## src/rtl/load_store_unit.sv

```systemverilog
// Load/store sequencer: routes one access per start pulse to byte-addressable RAM or the write-only MMIO window.
// Latency: RAM 3+ cycles start->done (same-cycle ack), MMIO write 3 cycles, rejected access 2 cycles.
// Backpressure: start is ignored while busy; RAM request is held until mem_ack or the watchdog expires.
module load_store_unit #(
   parameter int                DATA_W      = 32,
   parameter logic [DATA_W-1:0] MMIO_BASE   = 'h0007_0000,
   parameter int                MMIO_ADDR_W = 13,
   parameter int                TIMEOUT     = 255
) (
   input  logic                   clk,
   input  logic                   rst,
   input  logic                   start,
   input  logic                   op_load,
   input  logic [1:0]             size,
   input  logic                   unsigned_load,
   input  logic [DATA_W-1:0]      addr,
   input  logic [DATA_W-1:0]      wdata,
   output logic                   busy,
   output logic                   done,
   output logic [DATA_W-1:0]      rdata,
   output logic                   err_align,
   output logic                   err_timeout,
   output logic                   mem_req,
   output logic                   mem_we,
   output logic [DATA_W-1:0]      mem_addr,
   output logic [DATA_W/8-1:0]    mem_be,
   output logic [DATA_W-1:0]      mem_wdata,
   input  logic [DATA_W-1:0]      mem_rdata,
   input  logic                   mem_ack,
   output logic                   mmio_we,
   output logic [MMIO_ADDR_W-1:0] mmio_addr,
   output logic [DATA_W-1:0]      mmio_wdata
);

   localparam int BE_W  = DATA_W / 8;
   localparam int OFF_W = $clog2(BE_W);
   // A disabled watchdog still needs a legal one-bit counter
   localparam int CNT_W = (TIMEOUT > 0) ? $clog2(TIMEOUT + 1) : 1;

   localparam logic [2:0] S_IDLE    = 3'd0;
   localparam logic [2:0] S_RAM_REQ = 3'd1;
   localparam logic [2:0] S_MMIO_WR = 3'd2;
   localparam logic [2:0] S_RESP    = 3'd3;
   localparam logic [2:0] S_ERR     = 3'd4;

   logic [2:0]          state;
   logic [2:0]          state_nxt;
   logic                op_load_q;
   logic [1:0]          size_q;
   logic                unsigned_q;
   logic [DATA_W-1:0]   addr_q;
   logic [DATA_W-1:0]   wdata_q;
   logic [CNT_W-1:0]    cnt;
   logic [DATA_W-1:0]   rdata_q;
   logic                err_align_q;
   logic                err_timeout_q;

   logic                misalign_in;
   logic                is_mmio_in;
   logic                to_hit;
   logic [OFF_W-1:0]    off;
   logic [OFF_W+2:0]    shift_bits;
   logic [DATA_W-1:0]   size_mask;
   logic [BE_W-1:0]     be_base;
   logic [DATA_W-1:0]   store_lane;
   logic [DATA_W-1:0]   ld_shift;
   logic                ld_sign;
   logic [DATA_W-1:0]   ld_ext;

   // Request classification on the raw inputs, used only at accept time
   always_comb begin
      misalign_in = 1'b0;
      case (size)
         2'b00:   misalign_in = 1'b0;
         2'b01:   misalign_in = addr[0];
         2'b10:   misalign_in = |addr[1:0];
         default: misalign_in = (DATA_W == 32) ? 1'b1 : |addr[2:0];
      endcase
      is_mmio_in = (addr >= MMIO_BASE);
   end

   // Watchdog fires on the last permitted wait cycle; an ack in that cycle still wins
   assign to_hit = (TIMEOUT != 0) && (cnt == CNT_W'(TIMEOUT - 1));

   // Lane steering, byte enables and load extension from the latched request
   always_comb begin
      off        = addr_q[OFF_W-1:0];
      shift_bits = {off, 3'b000};
      size_mask  = '1;
      be_base    = '1;
      ld_shift   = mem_rdata >> shift_bits;
      ld_sign    = ld_shift[DATA_W-1];
      case (size_q)
         2'b00: begin
            size_mask = DATA_W'(8'hFF);
            be_base   = BE_W'(1);
            ld_sign   = ld_shift[7];
         end
         2'b01: begin
            size_mask = DATA_W'(16'hFFFF);
            be_base   = BE_W'(3);
            ld_sign   = ld_shift[15];
         end
         2'b10: begin
            size_mask = DATA_W'(32'hFFFF_FFFF);
            be_base   = BE_W'(15);
            ld_sign   = ld_shift[31];
         end
         default: begin
            size_mask = '1;
            be_base   = '1;
            ld_sign   = ld_shift[DATA_W-1];
         end
      endcase
      store_lane = (wdata_q & size_mask) << shift_bits;
      ld_ext     = (ld_shift & size_mask) |
                   ((!unsigned_q && ld_sign) ? ~size_mask : '0);
   end

   // Next-state selection
   always_comb begin
      state_nxt = state;
      case (state)
         S_IDLE: begin
            if (start) begin
               if (misalign_in)
                  state_nxt = S_ERR;
               else if (is_mmio_in)
                  state_nxt = op_load ? S_ERR : S_MMIO_WR;
               else
                  state_nxt = S_RAM_REQ;
            end
         end
         S_RAM_REQ: begin
            if (mem_ack)
               state_nxt = S_RESP;
            else if (to_hit)
               state_nxt = S_ERR;
         end
         S_MMIO_WR: state_nxt = S_RESP;
         S_RESP:    state_nxt = S_IDLE;
         S_ERR:     state_nxt = S_IDLE;
         default:   state_nxt = S_IDLE;
      endcase
   end

   // State register; reset aborts any access in flight
   always_ff @(posedge clk or negedge rst) begin
      if (!rst)
         state <= S_IDLE;
      else
         state <= state_nxt;
   end

   // Request latch, watchdog count, result and sticky error flags
   always_ff @(posedge clk or negedge rst) begin
      if (!rst) begin
         op_load_q     <= 1'b0;
         size_q        <= 2'b00;
         unsigned_q    <= 1'b0;
         addr_q        <= '0;
         wdata_q       <= '0;
         cnt           <= '0;
         rdata_q       <= '0;
         err_align_q   <= 1'b0;
         err_timeout_q <= 1'b0;
      end else begin
         case (state)
            S_IDLE: begin
               if (start) begin
                  op_load_q     <= op_load;
                  size_q        <= size;
                  unsigned_q    <= unsigned_load;
                  addr_q        <= addr;
                  wdata_q       <= wdata;
                  cnt           <= '0;
                  err_align_q   <= misalign_in;
                  err_timeout_q <= 1'b0;
                  // Rejected accesses (misaligned or MMIO read) return zero
                  if (misalign_in || (is_mmio_in && op_load))
                     rdata_q <= '0;
               end
            end
            S_RAM_REQ: begin
               if (mem_ack)
                  rdata_q <= op_load_q ? ld_ext : '0;
               else if (to_hit) begin
                  err_timeout_q <= 1'b1;
                  rdata_q       <= '0;
               end else if (TIMEOUT != 0)
                  cnt <= cnt + CNT_W'(1);
            end
            S_MMIO_WR: rdata_q <= '0;
            default: ;
         endcase
      end
   end

   assign busy        = (state != S_IDLE);
   assign done        = (state == S_RESP) || (state == S_ERR);
   assign rdata       = rdata_q;
   assign err_align   = err_align_q;
   assign err_timeout = err_timeout_q;

   // RAM bus is driven only while a request is outstanding
   assign mem_req   = (state == S_RAM_REQ);
   assign mem_we    = mem_req & ~op_load_q;
   assign mem_addr  = mem_req ? {addr_q[DATA_W-1:OFF_W], OFF_W'(0)} : '0;
   assign mem_be    = mem_req ? (be_base << off) : '0;
   assign mem_wdata = mem_req ? store_lane : '0;

   assign mmio_we    = (state == S_MMIO_WR);
   assign mmio_addr  = addr_q[MMIO_ADDR_W-1:0];
   assign mmio_wdata = wdata_q;

endmodule

```

## config.mk

```make
export PLATFORM = ihp-sg13g2
export DESIGN_NAME = load_store_unit
export DESIGN_NICKNAME = d
export VERILOG_FILES = /design/src/rtl/load_store_unit.sv
export SDC_FILE = /design/constraint.sdc
export NUM_CORES = 1
export LEC_CHECK = 0
export ABC_AREA = 1
export BUFFER_PORTS_ARGS = -buffer_cell sg13g2_buf_2
export CORE_MARGIN = 25
export CORE_UTILIZATION = 49
export CTS_CLUSTER_SIZE = 6
export DETAILED_ROUTE_END_ITERATION = 10
export GPL_TIMING_DRIVEN = 0
export PLACE_DENSITY = 0.79
export SLEW_MARGIN = 20
export SYNTH_ARGS = -nofsm -noshare
export SYNTH_HDL_FRONTEND = slang
export SYNTH_SLANG_ARGS = --single-unit
```

## constraint.sdc

```tcl
create_clock -name clk -period 1.3 [get_ports clk]
set_clock_uncertainty 0.1 [all_clocks]
set_input_delay 0.13 -clock clk [delete_from_list [all_inputs] [get_ports clk]]
set_output_delay 0.13 -clock clk [all_outputs]
set_load 0.05 [all_outputs]
```

# After elaboration in Yosys (flattened, before gate mapping)
# Cells that the tools add are included.
# word_totals
reg_bits	113
latchBits	0
mem_bits_rw	0
romBits	0
input_bits	104
output_inout_bits	152
word_cells	81
memories	0
# classes
addsub	1
mul	0
div_mod_pow	0
order_cmp	1
n_eq_ne	14
n_shift	3
muxes	29
bitwise_logic	6
reduce_logical	17
# op_table
op	count
$mux W32	8
$pmux W32 S3	1
$and A32 B32 Y32	2
$pmux W32 S2	1
$ge A32 B19 Y1 const B	1
$not A32 Y32	1
$or A32 B32 Y32	1
$shl A32 B5 Y32	1
$shr A32 B5 Y32	1
$mux W8	3
$mux W3	6
$pmux W8 S2	1
$reduce_and A4 Y1	3
$pmux W3 S3	1
$add A8 B1 Y8 const B	1
$eq A8 B8 Y1 const B	1
$ne A2 B2 Y1 const B	4
$pmux W4 S2	1
$eq A3 B2 Y1 const B	2
$reduce_bool A3 Y1	2
$eq A2 B1 Y1 const B	2
$logic_not A2 Y1	2
$mux W4	1
$pmux W1 S2	2
17 further kinds	22

# Longest topological paths before layout
# Gate-level depths: netlist of the first run.
# depth
ltp_word	8
ltp_mapped	11
mapped_depth_nobuf	10

# Worst setup path before layout of the first run
# OpenSTA, ideal clock, no wires.
# synth_path
path_kind	register -> output
start	register state[0]
end	output port mem_wdata[0]
arrival_ns	1.657
required_ns	1.070
slack_ns	-0.587
stages_incl_launch_ff	9
n_path_buf	0
path_cell_list	dfrbpq_1 inv_2 nor3_2 inv_4 nor2_2 inv_4 nor2_2 inv_1 nor2b_1
# synth_via
elab_chain_len	2
# synth_rtl
item	line	source
start: declaration	46	logic [2:0] state;
start signal: assignment	152	state <= state_nxt;
$eq A3 B1 Y1	206	assign mem_req = (state == S_RAM_REQ);
named net mem_req	23	output logic mem_req,
$mux W32	210	assign mem_wdata = mem_req ? store_lane : '0;
end: declaration	27	output logic [DATA_W-1:0] mem_wdata,
# The timed path passes the listed nets, and every way through them passes these cells.

# Final worst setup path of the first run
# layout_path
start	register state[0]
end	output port mem_wdata[30]
# layout_via
elab_chain_len	2
# layout_rtl
item	line
$eq A3 B1 Y1	206
$mux W32	210
# Every way passes these cells.

==> results of run 1 <==
==> path summary, 6_finish.rpt <==
check	start	endpoint	cells past startpoint	slack (ps)
max	state[0]	mem_wdata[30]	11	-480
min	mem_rdata[19]	rdata[11]	7	50
max reg2reg	addr_q[0]	rdata[28]	12	-250
min reg2reg	rdata[16]	rdata[16]	2	180
max in group asynchronous	rst	addr_q[17]	5	170
min in group asynchronous	rst	state[1]	3	260
==> placed cells by master (no fill, tap or decap) <==
master,instances
o21ai_1,78
buf_8,123
inv_4,6
buf_2,205
nor3_1,2
dfrbpq_2,7
mux2_1,54
nand2_1,115
dlygate4sd3_1,85
and3_1,1
nor2_2,13
a21oi_2,10
inv_1,61
nor2b_2,39
nand2b_2,2
and2_1,1
tielo,2
buf_4,33
a221oi_1,1
inv_8,2
a22oi_1,18
buf_1,85
buf_16,36
dfrbpq_1,106
and2_2,8
inv_2,2
xnor2_1,1
and3_2,1
nand3_1,15
nand2_2,93
a21oi_1,24
nand3b_1,1
nor3_2,2
nor2b_1,3
nor2_1,19
nand2b_1,7
nand4_1,1
==> power groups by stage <==
stage	Sequential, mW	Clock (mW)	Combinational, mW
2_1_floorplan	8.14	0	4.97
3_3_place_gp	7.23	0	8.20
3_5_place_dp	7.22	0	8.55
4_1_cts	7.23	5.14	11.2
5_1_grt	7.55	5.46	13.5
6_report	7.46	5.32	13.0
==> layer usage <==
layer	global-route usage (%)	wire (um)
Metal2	40.33	24990
Metal4	2.078	8093
Metal3	20.35	20050
Metal5	0	163
==> worst min-delay path, cell delays in order <==
cell     delay (ps)
buf_2            60
nand2_1          50
o21ai_1          50
o21ai_1          70
nand2_2          40
nand2_2          40
nand2_1          30
==> state kept, by name, indices dropped and copies added, names as in the netlist, 2 cells and up <==
register	cells
state	3
cnt	8
mmio_wdata	32
rdata	32
addr_q	32
size_q	2
==> layout make-up <==
type / instances / share of cell area [%]
clock buffer: 49 / 7.432
clock inverter: 15 / 0.4034
tie: 2 / 0.07172
inverter: 56 / 1.811
buffer: 50 / 4.133
sequential: 113 / 27.42
timing repair buffer: 468 / 32.30
multi-input combinational: 509 / 26.43
==> per-stage QoR <==
| stage | setup slack (ps) | instances | utilization [%] |
|---|---|---|---|
| 6_report | -480.7 | 1262 | 91.08 |
| 5_1_grt | -548.4 | 1262 | 91.08 |
| 4_1_cts | -360.7 | 1251 | 88.32 |
| 3_5_place_dp | -575.4 | 1045 | 63.82 |
| 3_3_place_gp | -564.5 | 987 | 61.92 |
| 2_1_floorplan | -396.0 | 734 | - |
==> repair_timing <==
item	CTS	global route
setup buffers	66	35
resized for setup	318	97
pin swaps	32	29
hold buffers	85	0
hold endpoints to repair	88	0
cloned	0	0
setup endpoints to repair	171	171
==> cells by family after synthesis <==
family,Yosys count
simple gates,323
compound gates,131
flops,113
buf+inv,110
mux,54
xor+xnor,1
other cells,1
==> results.py, run 1 <==
metrics = {
    "power_and_ir_drop": {
        "swShare_pct": 37.92,
        "leakage_nw": 428.7,
        "power_switching_mw": 9.788,
        "p_total_mw": 25.81,
        "p_int_mw": 16.03,
        "pwr_density_cell_nw_per_um2": 1276,
        "pwr-share-clk_pct": 20.6,
        "vdd_drop_max_mv": 48.14,
        "seq_power_share_pct": 28.9,
        "p_comb_share_pct": 50.5,
    },
    "grt": {
        "grt_max_degree": 17,
        "grt_pass1_wl_um": 65610,
        "grt_pass1_vias": 7741,
        "track_usage_pct": 15.06,
        "grt_antenna_before_repair": 0,
        "grt_overflow": 0,
    },
    "placement": {
        "io_buffers": 253,
        "routabilityCongestion": 0.5978,
        "placedInstanceArea_um2": 14180,
        "dp_hpwl_um": 27320,
    },
    "yosys": {
        "yosysUniqueCellTypes": 30,
        "synthXorXnorAreaFrac_pct": 0.1292,
        "synth-seq-cells": 113,
        "yosys.area_share.simple_pct": 23.73,
        "ys.warnings.count": 1,
        "yosys-top-cells-area": "dfrbpq_1, nand2_1, mux2_1",
        "synth_mux_area_share_pct": 8.724,
        "synth_common_cells": "nand2_1, dfrbpq_1, o21ai_1, mux2_1, inv_1",
        "synth_comb_area_leader": "simple AND/OR/NAND/NOR gates",
        "syn_avg_cell_area_um2": 15.32,
        "syn_inst": 733,
        "synth_compound_area_share_pct": 10.92,
        "syn_area_um2": 11230,
        "netlist.area_leader.share_pct": 49.29,
        "yosys.area.top_type": "dfrbpq_1",
        "synth.most_common_cell": "nand2_1",
        "ys_seq_area_share_pct": 49.29,
        "ys.flop_type": "dfrbpq_1",
    },
    "clock_network": {
        "numCtsBuffers": 49,
        "clock-sinks": 113,
        "clk_path_buf_depth": 3,
        "clk_pin_slew_ps": 30,
        "clockRootBuffer": "buf_8",
        "clock_latency_ps": 370,
        "htreeDepth": 5,
        "cts_tree": "done",
    },
    "finish": {
        "drive_gt1_share_pct": 46.12,
        "antennaDiodeCount": 0,
        "final-seq-area_um2": 5548,
        "finalInstanceArea_um2": 20240,
        "nFillCells": 476,
        "synthToLayoutAreaGrowth_pct": 80.19,
        "multiInputGateArea_um2": 5349,
        "fin_nets": 1353,
    },
    "die": {
        "die-area_um2": 40560,
        "tap_cells": 0,
        "initial_utilization_pct": 50.55,
        "fp.dieH_um": 201.4,
        "std_cell_rows": 39,
        "die_w_um": 201.4,
        "io_pins": 256,
        "core_area_um2": 22220,
    },
    "timing": {
        "worst_slack_ps": -480.7,
        "slew_headroom_pct": 88.32,
        "whs_ps": 52.72,
        "tightest_slew_ps": 293.0,
        "drv_fanout": 1,
        "hold_viol_final": 0,
        "slew_violations": 0,
        "setup_viol": 168,
        "tns_ps": -32470,
        "max_freq_ghz": 0.5616,
        "min_period_ps": 1781,
        "min_period_over_period_pct": 137.0,
        "grt_setup_unrepaired": "true",
    },
    "worst_setup_path": {
        "crit_family": "buffers and inverters",
        "worst-setup-path-type": "flop to primary output",
        "cp-end-kind": "primary output",
        "timing.critical_path.fanout_max": 7,
        "cp.required_ps": 1070,
        "crit_buf_inv": 8,
        "cp_slowest_cell": "dfrbpq_2",
        "arrival_ps": 1550,
        "path_cells": "inv_2, nor3_2, inv_4, nor2_2, buf_8, inv_8, buf_16, buf_16, buf_1, o21ai_1, buf_4",
        "slowest_delay_ps": 190,
        "path_common_cell": "buf_16",
        "critical_path.startpoint_type": "flop",
    },
    "route": {
        "drt_iter0_markers": 1286,
        "routedWlPerCell_um": 42.23,
        "first_pass_iters": 5,
        "route.detailed.drc": 0,
        "post_drt_via_cell_ratio": 6.883,
        "num_vias": 8686,
        "ant_nets": 0,
        "routed_wl_um": 53290,
    },
    "outcome": {
        "status": "complete, but fails checks",
        "violations": "max-fanout violations, negative setup slack",
    },
    "min_path": {
        "min_path_type": "input port to flop",
    },
    "job": {
        "drv_cap": 0,
    },
}
Note: power is estimated with default switching activity, not from simulation.
==> inputs of run 2 (changes only) <==
Settings changed: CORE_UTILIZATION 49 to 46, PLACE_DENSITY 0.79 to 0.78.
Clock period 1.3 ns to 1.6 ns, I/O delays scaled along.
==> results.py, run 2 (synthesis gave the netlist of run 1 again) <==
metrics = {
    "outcome": {
        "status": "complete, but fails checks",
        "violations": "max-fanout violations, negative setup slack",
    },
    "timing": {
        "tns_ps": -5926,
        "worst_slack_ps": -181.8,
        "max_freq_ghz": 0.5612,
        "min_period_over_period_pct": 111.4,
        "slew_violations": 0,
        "grt_setup_unrepaired": "true",
        "hold_viol_final": 0,
        "tightest_slew_ps": 278.8,
        "drv_fanout": 1,
        "whs_ps": 34.63,
        "setup_viol": 63,
        "min_period_ps": 1782,
        "slew_headroom_pct": 88.88,
    },
    "grt": {
        "grt_overflow": 0,
        "grt_max_degree": 17,
        "grt_pass1_vias": 7286,
        "grt_pass1_wl_um": 60390,
        "track_usage_pct": 13.12,
        "grt_antenna_before_repair": 0,
    },
    "finish": {
        "mostFrequentLayoutCell": "buf_2",
        "multiInputGateArea_um2": 5138,
        "drive_gt1_share_pct": 40.13,
        "stdcell_count": 1231,
        "layout_common_cells": "buf_2, nand2_1, dfrbpq_1",
        "final-seq-area_um2": 5547,
        "synthToLayoutAreaGrowth_pct": 72.18,
        "post-route-util_pct": 82.24,
        "antennaDiodeCount": 0,
        "fin_nets": 1322,
        "nFillCells": 763,
    },
    "die": {
        "io_pins": 256,
        "fp.dieH_um": 206.3,
        "std_cell_rows": 40,
        "tap_cells": 0,
        "die-area_um2": 42540,
        "initial_utilization_pct": 47.76,
        "die_w_um": 206.3,
        "core_area_um2": 23510,
    },
    "clock_network": {
        "numCtsBuffers": 49,
        "clock-sinks": 113,
        "clock_latency_ps": 370,
        "clk_path_buf_depth": 3,
        "cts_tree": "done",
        "clk_pin_slew_ps": 20,
        "clockRootBuffer": "buf_8",
        "htreeDepth": 5,
    },
    "worst_setup_path": {
        "cp_slowest_cell": "nor3_2",
        "arrival_ps": 1520,
        "cp-end-kind": "primary output",
        "cp.required_ps": 1340,
        "timing.critical_path.fanout_max": 8,
        "slowest_delay_ps": 200,
        "worst-setup-path-type": "flop to primary output",
        "path_cells": "nor3_2, inv_4, buf_16, nor2_2, nand2_2, inv_4, nand2_2, o21ai_1, buf_4",
        "crit_buf_inv": 4,
        "critical_path.startpoint_type": "flop",
        "crit_family": "simple AND/OR/NAND/NOR gates",
    },
    "route": {
        "routed_wl_um": 45670,
        "num_vias": 7839,
        "routedWlPerCell_um": 37.10,
        "post_drt_via_cell_ratio": 6.368,
        "drt_iter0_markers": 961,
        "route.detailed.drc": 0,
        "first_pass_iters": 5,
        "ant_nets": 0,
    },
    "job": {
        "drv_cap": 0,
    },
    "power_and_ir_drop": {
        "seq_power_share_pct": 30.5,
        "pwr-share-clk_pct": 21.5,
        "swShare_pct": 36.57,
        "pwr_density_cell_nw_per_um2": 1021,
        "vdd_drop_max_mv": 16.43,
        "p_comb_share_pct": 48.0,
        "leakage_nw": 517.7,
        "p_total_mw": 19.75,
        "p_int_mw": 12.52,
        "power_switching_mw": 7.222,
    },
    "placement": {
        "io_buffers": 253,
        "dp.cells": 1045,
        "dp_hpwl_um": 27620,
        "routabilityCongestion": 0.6103,
    },
    "min_path": {
        "min_path_type": "input port to flop",
    },
}
==> run 2: cell count changes in the layout (fill, tap and decap cells not counted), sizes merged <==
cell,delta
dlygate4sd3,-2
buf,-29
==> run 2: worst paths after layout <==
| path | cells past startpoint | from | endpoint | slack, ps |
|---|---|---|---|---|
| min reg2reg | 2 | rdata[6] | rdata[6] | 190 |
| max in group asynchronous | 4 | rst | addr_q[27] | 710 |
| max | 9 | state[1] | mem_wdata[22] | -180 |
| min | 5 | mem_rdata[4] | rdata[4] | 30 |
| min in group asynchronous | 2 | rst | rdata[18] | 60 |
| max reg2reg | 12 | state[1] | cnt[7] | 70 |
==> run 2: routing by layer <==
metal   up-vias  share of wire (%)  track usage, %  routed length (um)
Metal1     3446                  -               -                   -
Metal2     3743                 50           34.84               22670
Metal3      636                 38           17.79               17470
Metal4       14                 12           1.998                5509
Metal5        -              0.059               0                  27
==> run 2: final cells by class <==
class                   instances  share of cell area, %
plain buffers                  51                  4.044
inverters                      56                  1.820
multi-input cells             509                  26.57
clock inverters                15                 0.4222
clock buffers                  49                  7.778
tie cells                       2                0.07506
repair buffers                436                  30.61
flip-flops and latches        113                  28.68
==> run 2: repair_timing <==
action	in CTS	in global routing
setup buffers	23	23
endpoints found under the setup margin	121	145
resized for setup	219	99
pin swaps	13	9
gates cloned	0	0
endpoints found under the hold margin	85	0
hold buffers	83	0
==> run 2: power by group through the flow <==
stage | registers (mW) | logic (mW) | clock network (mW)
2_1_floorplan | 6.60 | 3.81 | 0
3_3_place_gp | 5.88 | 6.41 | 0
3_5_place_dp | 5.89 | 6.72 | 0
4_1_cts | 5.89 | 8.21 | 4.21
5_1_grt | 6.10 | 9.87 | 4.43
6_report | 6.02 | 9.47 | 4.25
==> run 2: worst reg2reg max path: stages, from the launching register on <==
cell and delay (ps):
dfrbpq_1 190, nor3_2 200, inv_4 80, buf_16 90
buf_1 70, nor2_2 90, nand2_2 100, buf_1 110
nand2_2 90, nand2_2 80, nor2b_2 70, xnor2_1 100
nor2_1 40
==> run 2: metrics by stage <==
stage	worst slack, ps	instance area, um2
detailed placement	-301.4	13990
finish	-181.8	19340
global route	-264.7	19340
CTS	-107.5	18430
floorplan	-128.2	11270
global placement	-313.5	13570
==> inputs of run 3 (changes only) <==
Settings changed: GPL_TIMING_DRIVEN 0 to unset.
==> results.py, run 3 (synthesis gave the netlist of run 1 again) <==
metrics = {
    "grt": {
        "grt_pass1_vias": 6853,
        "grt_antenna_before_repair": 0,
        "grt_overflow": 0,
        "track_usage_pct": 11.36,
        "grt_pass1_wl_um": 52830,
        "grt_max_degree": 17,
    },
    "outcome": {
        "status": "complete, but fails checks",
        "violations": "max-fanout violations, negative setup slack",
    },
    "finish": {
        "post-route-util_pct": 74.69,
        "antennaDiodeCount": 0,
        "finalInstanceArea_um2": 17560,
        "mostFrequentLayoutCell": "buf_2",
        "stdcell_count": 1174,
        "synthToLayoutAreaGrowth_pct": 56.38,
        "fin_nets": 1265,
        "drive_gt1_share_pct": 35.78,
        "layout_common_cells": "buf_2, nand2_1, dfrbpq_1",
    },
    "placement": {
        "dp_hpwl_um": 25820,
        "dp.cells": 1016,
        "pre_cts_ws_ps": 120.3,
        "routabilityCongestion": 0.6202,
        "io_buffers": 253,
        "placedInstanceArea_um2": 13800,
    },
    "timing": {
        "max_freq_ghz": 0.6188,
        "setup_viol": 4,
        "grt_setup_unrepaired": "true",
        "tightest_slew_ps": 293.8,
        "worst_slack_ps": -16.06,
        "hold_viol_final": 0,
        "drv_fanout": 1,
        "slew_headroom_pct": 88.28,
        "min_period_over_period_pct": 101.0,
        "min_period_ps": 1616,
        "slew_violations": 0,
    },
    "clock_network": {
        "clk_path_buf_depth": 3,
        "clk_pin_slew_ps": 20,
        "cts_tree": "done",
        "htreeDepth": 5,
        "numCtsBuffers": 49,
        "clock-sinks": 113,
        "clock_latency_ps": 370,
        "clockRootBuffer": "buf_8",
    },
    "die": {
        "initial_utilization_pct": 47.76,
        "io_pins": 256,
        "tap_cells": 0,
        "core_area_um2": 23510,
        "std_cell_rows": 40,
        "fp.dieH_um": 206.3,
        "die-area_um2": 42540,
        "die_w_um": 206.3,
    },
    "job": {
        "drv_cap": 0,
    },
    "min_path": {
        "hold_start": "mem_rdata[7]",
        "min_path_type": "input port to flop",
        "holdPathStages": 5,
        "min_to": "rdata[7]",
    },
    "route": {
        "num_vias": 7087,
        "route.detailed.drc": 0,
        "ant_nets": 0,
        "drt_iter0_markers": 785,
        "post_drt_via_cell_ratio": 6.037,
        "routed_wl_um": 39650,
        "routedWlPerCell_um": 33.78,
        "first_pass_iters": 5,
    },
    "worst_setup_path": {
        "critical_path.startpoint_type": "flop",
        "worst-setup-path-type": "flop to primary output",
        "rr_startpoint": "state[0]",
        "crit_buf_inv": 4,
        "cp_slowest_cell": "dfrbpq_2",
        "timing.critical_path.fanout_max": 8,
        "cp-end-kind": "primary output",
        "slowest_delay_ps": 190,
        "r2r_end": "rdata[28]",
        "crit_family": "buffers and inverters",
        "path_cells": "inv_2, buf_4, buf_4, nor2_1, a21oi_1, nand2_1, o21ai_1, buf_4",
        "arrival_ps": 1360,
        "ff2ff_setup_slack_ps": 110,
        "rr_worst_depth": 13,
        "path_common_cell": "buf_4",
        "cp.required_ps": 1340,
    },
    "power_and_ir_drop": {
        "pwr_density_cell_nw_per_um2": 1002,
        "leakage_nw": 567.9,
        "vdd_drop_max_mv": 13.34,
        "p_total_mw": 17.60,
    },
}
-- run 3: changes by cell type in the layout (fill, tap and decap cells not counted), moves of 3 or more --
cell,delta
buf_8,-43
nand2_1,+10
buf_2,+3
buf_1,-28
a21oi_2,-5
buf_4,+30
nor2_1,+5
nor2b_1,+21
a21oi_1,+5
nor2b_2,-21
buf_16,-18
nor2_2,-5
nand2_2,-10
-- run 3: worst max path at each step --
| stage | startpoint | endpoint | slack (ps) | cells past startpoint |
|---|---|---|---|---|
| floorplan | state[0] | mem_wdata[0] | -130 | 8 |
| global placement | addr[23] | rdata[21] | 150 | 11 |
| detailed placement | addr[23] | rdata[0] | 120 | 11 |
| CTS | state[0] | mem_wdata[30] | -3 | 8 |
| global route | state[0] | mem_addr[26] | -120 | 7 |
| finish | addr_q[0] | mem_wdata[31] | -20 | 8 |
-- run 3: final cells by class --
class	count	area, um2
clock buffers	49	1504
clock inverters	15	81.65
fillers	946	5951
inverters	56	335.7
multi-input cells	509	4970
flip-flops and latches	113	5545
tie cells	2	14.52
repair buffers	430	5113
-- run 3: power by group --
part           switching, mW  internal (mW)
clock network           1.24           2.99
logic                   4.60           2.76
registers              0.691           5.32
-- run 3: through the flow --
stage                     TNS [ps]  hold slack, ps
final                       -32.25           33.10
after global routing         -3547           25.11
after CTS                   -2.960           1.066
after detailed placement         0           179.3
after global placement           0           180.8
after floorplan              -2228           157.0
-- run 3: routing by layer --
layer	wire length, um	vias to the layer above	global-route usage (%)
Metal2	20210	3346	28.81
Metal4	3733	4	1.238
Metal3	15670	404	16.83
Metal5	36	-	0
Metal1	-	3333	-
-- run 3: worst register-to-register path: cells and delay by family, from the launching register on --
family	cells	stage delay [ps]
flip-flops	1	190
AND/OR/NAND/NOR	8	660
buffers and inverters	5	420
-- run 3: repair_timing --
| item | in CTS | in global routing |
|---|---|---|
| setup endpoints to repair | 61 | 80 |
| setup buffers | 3 | 9 |
| hold endpoints to repair | 87 | 1 |
| cloned | 0 | 0 |
| resized for setup | 41 | 98 |
| hold buffers | 81 | 1 |
| pin swaps | 4 | 8 |
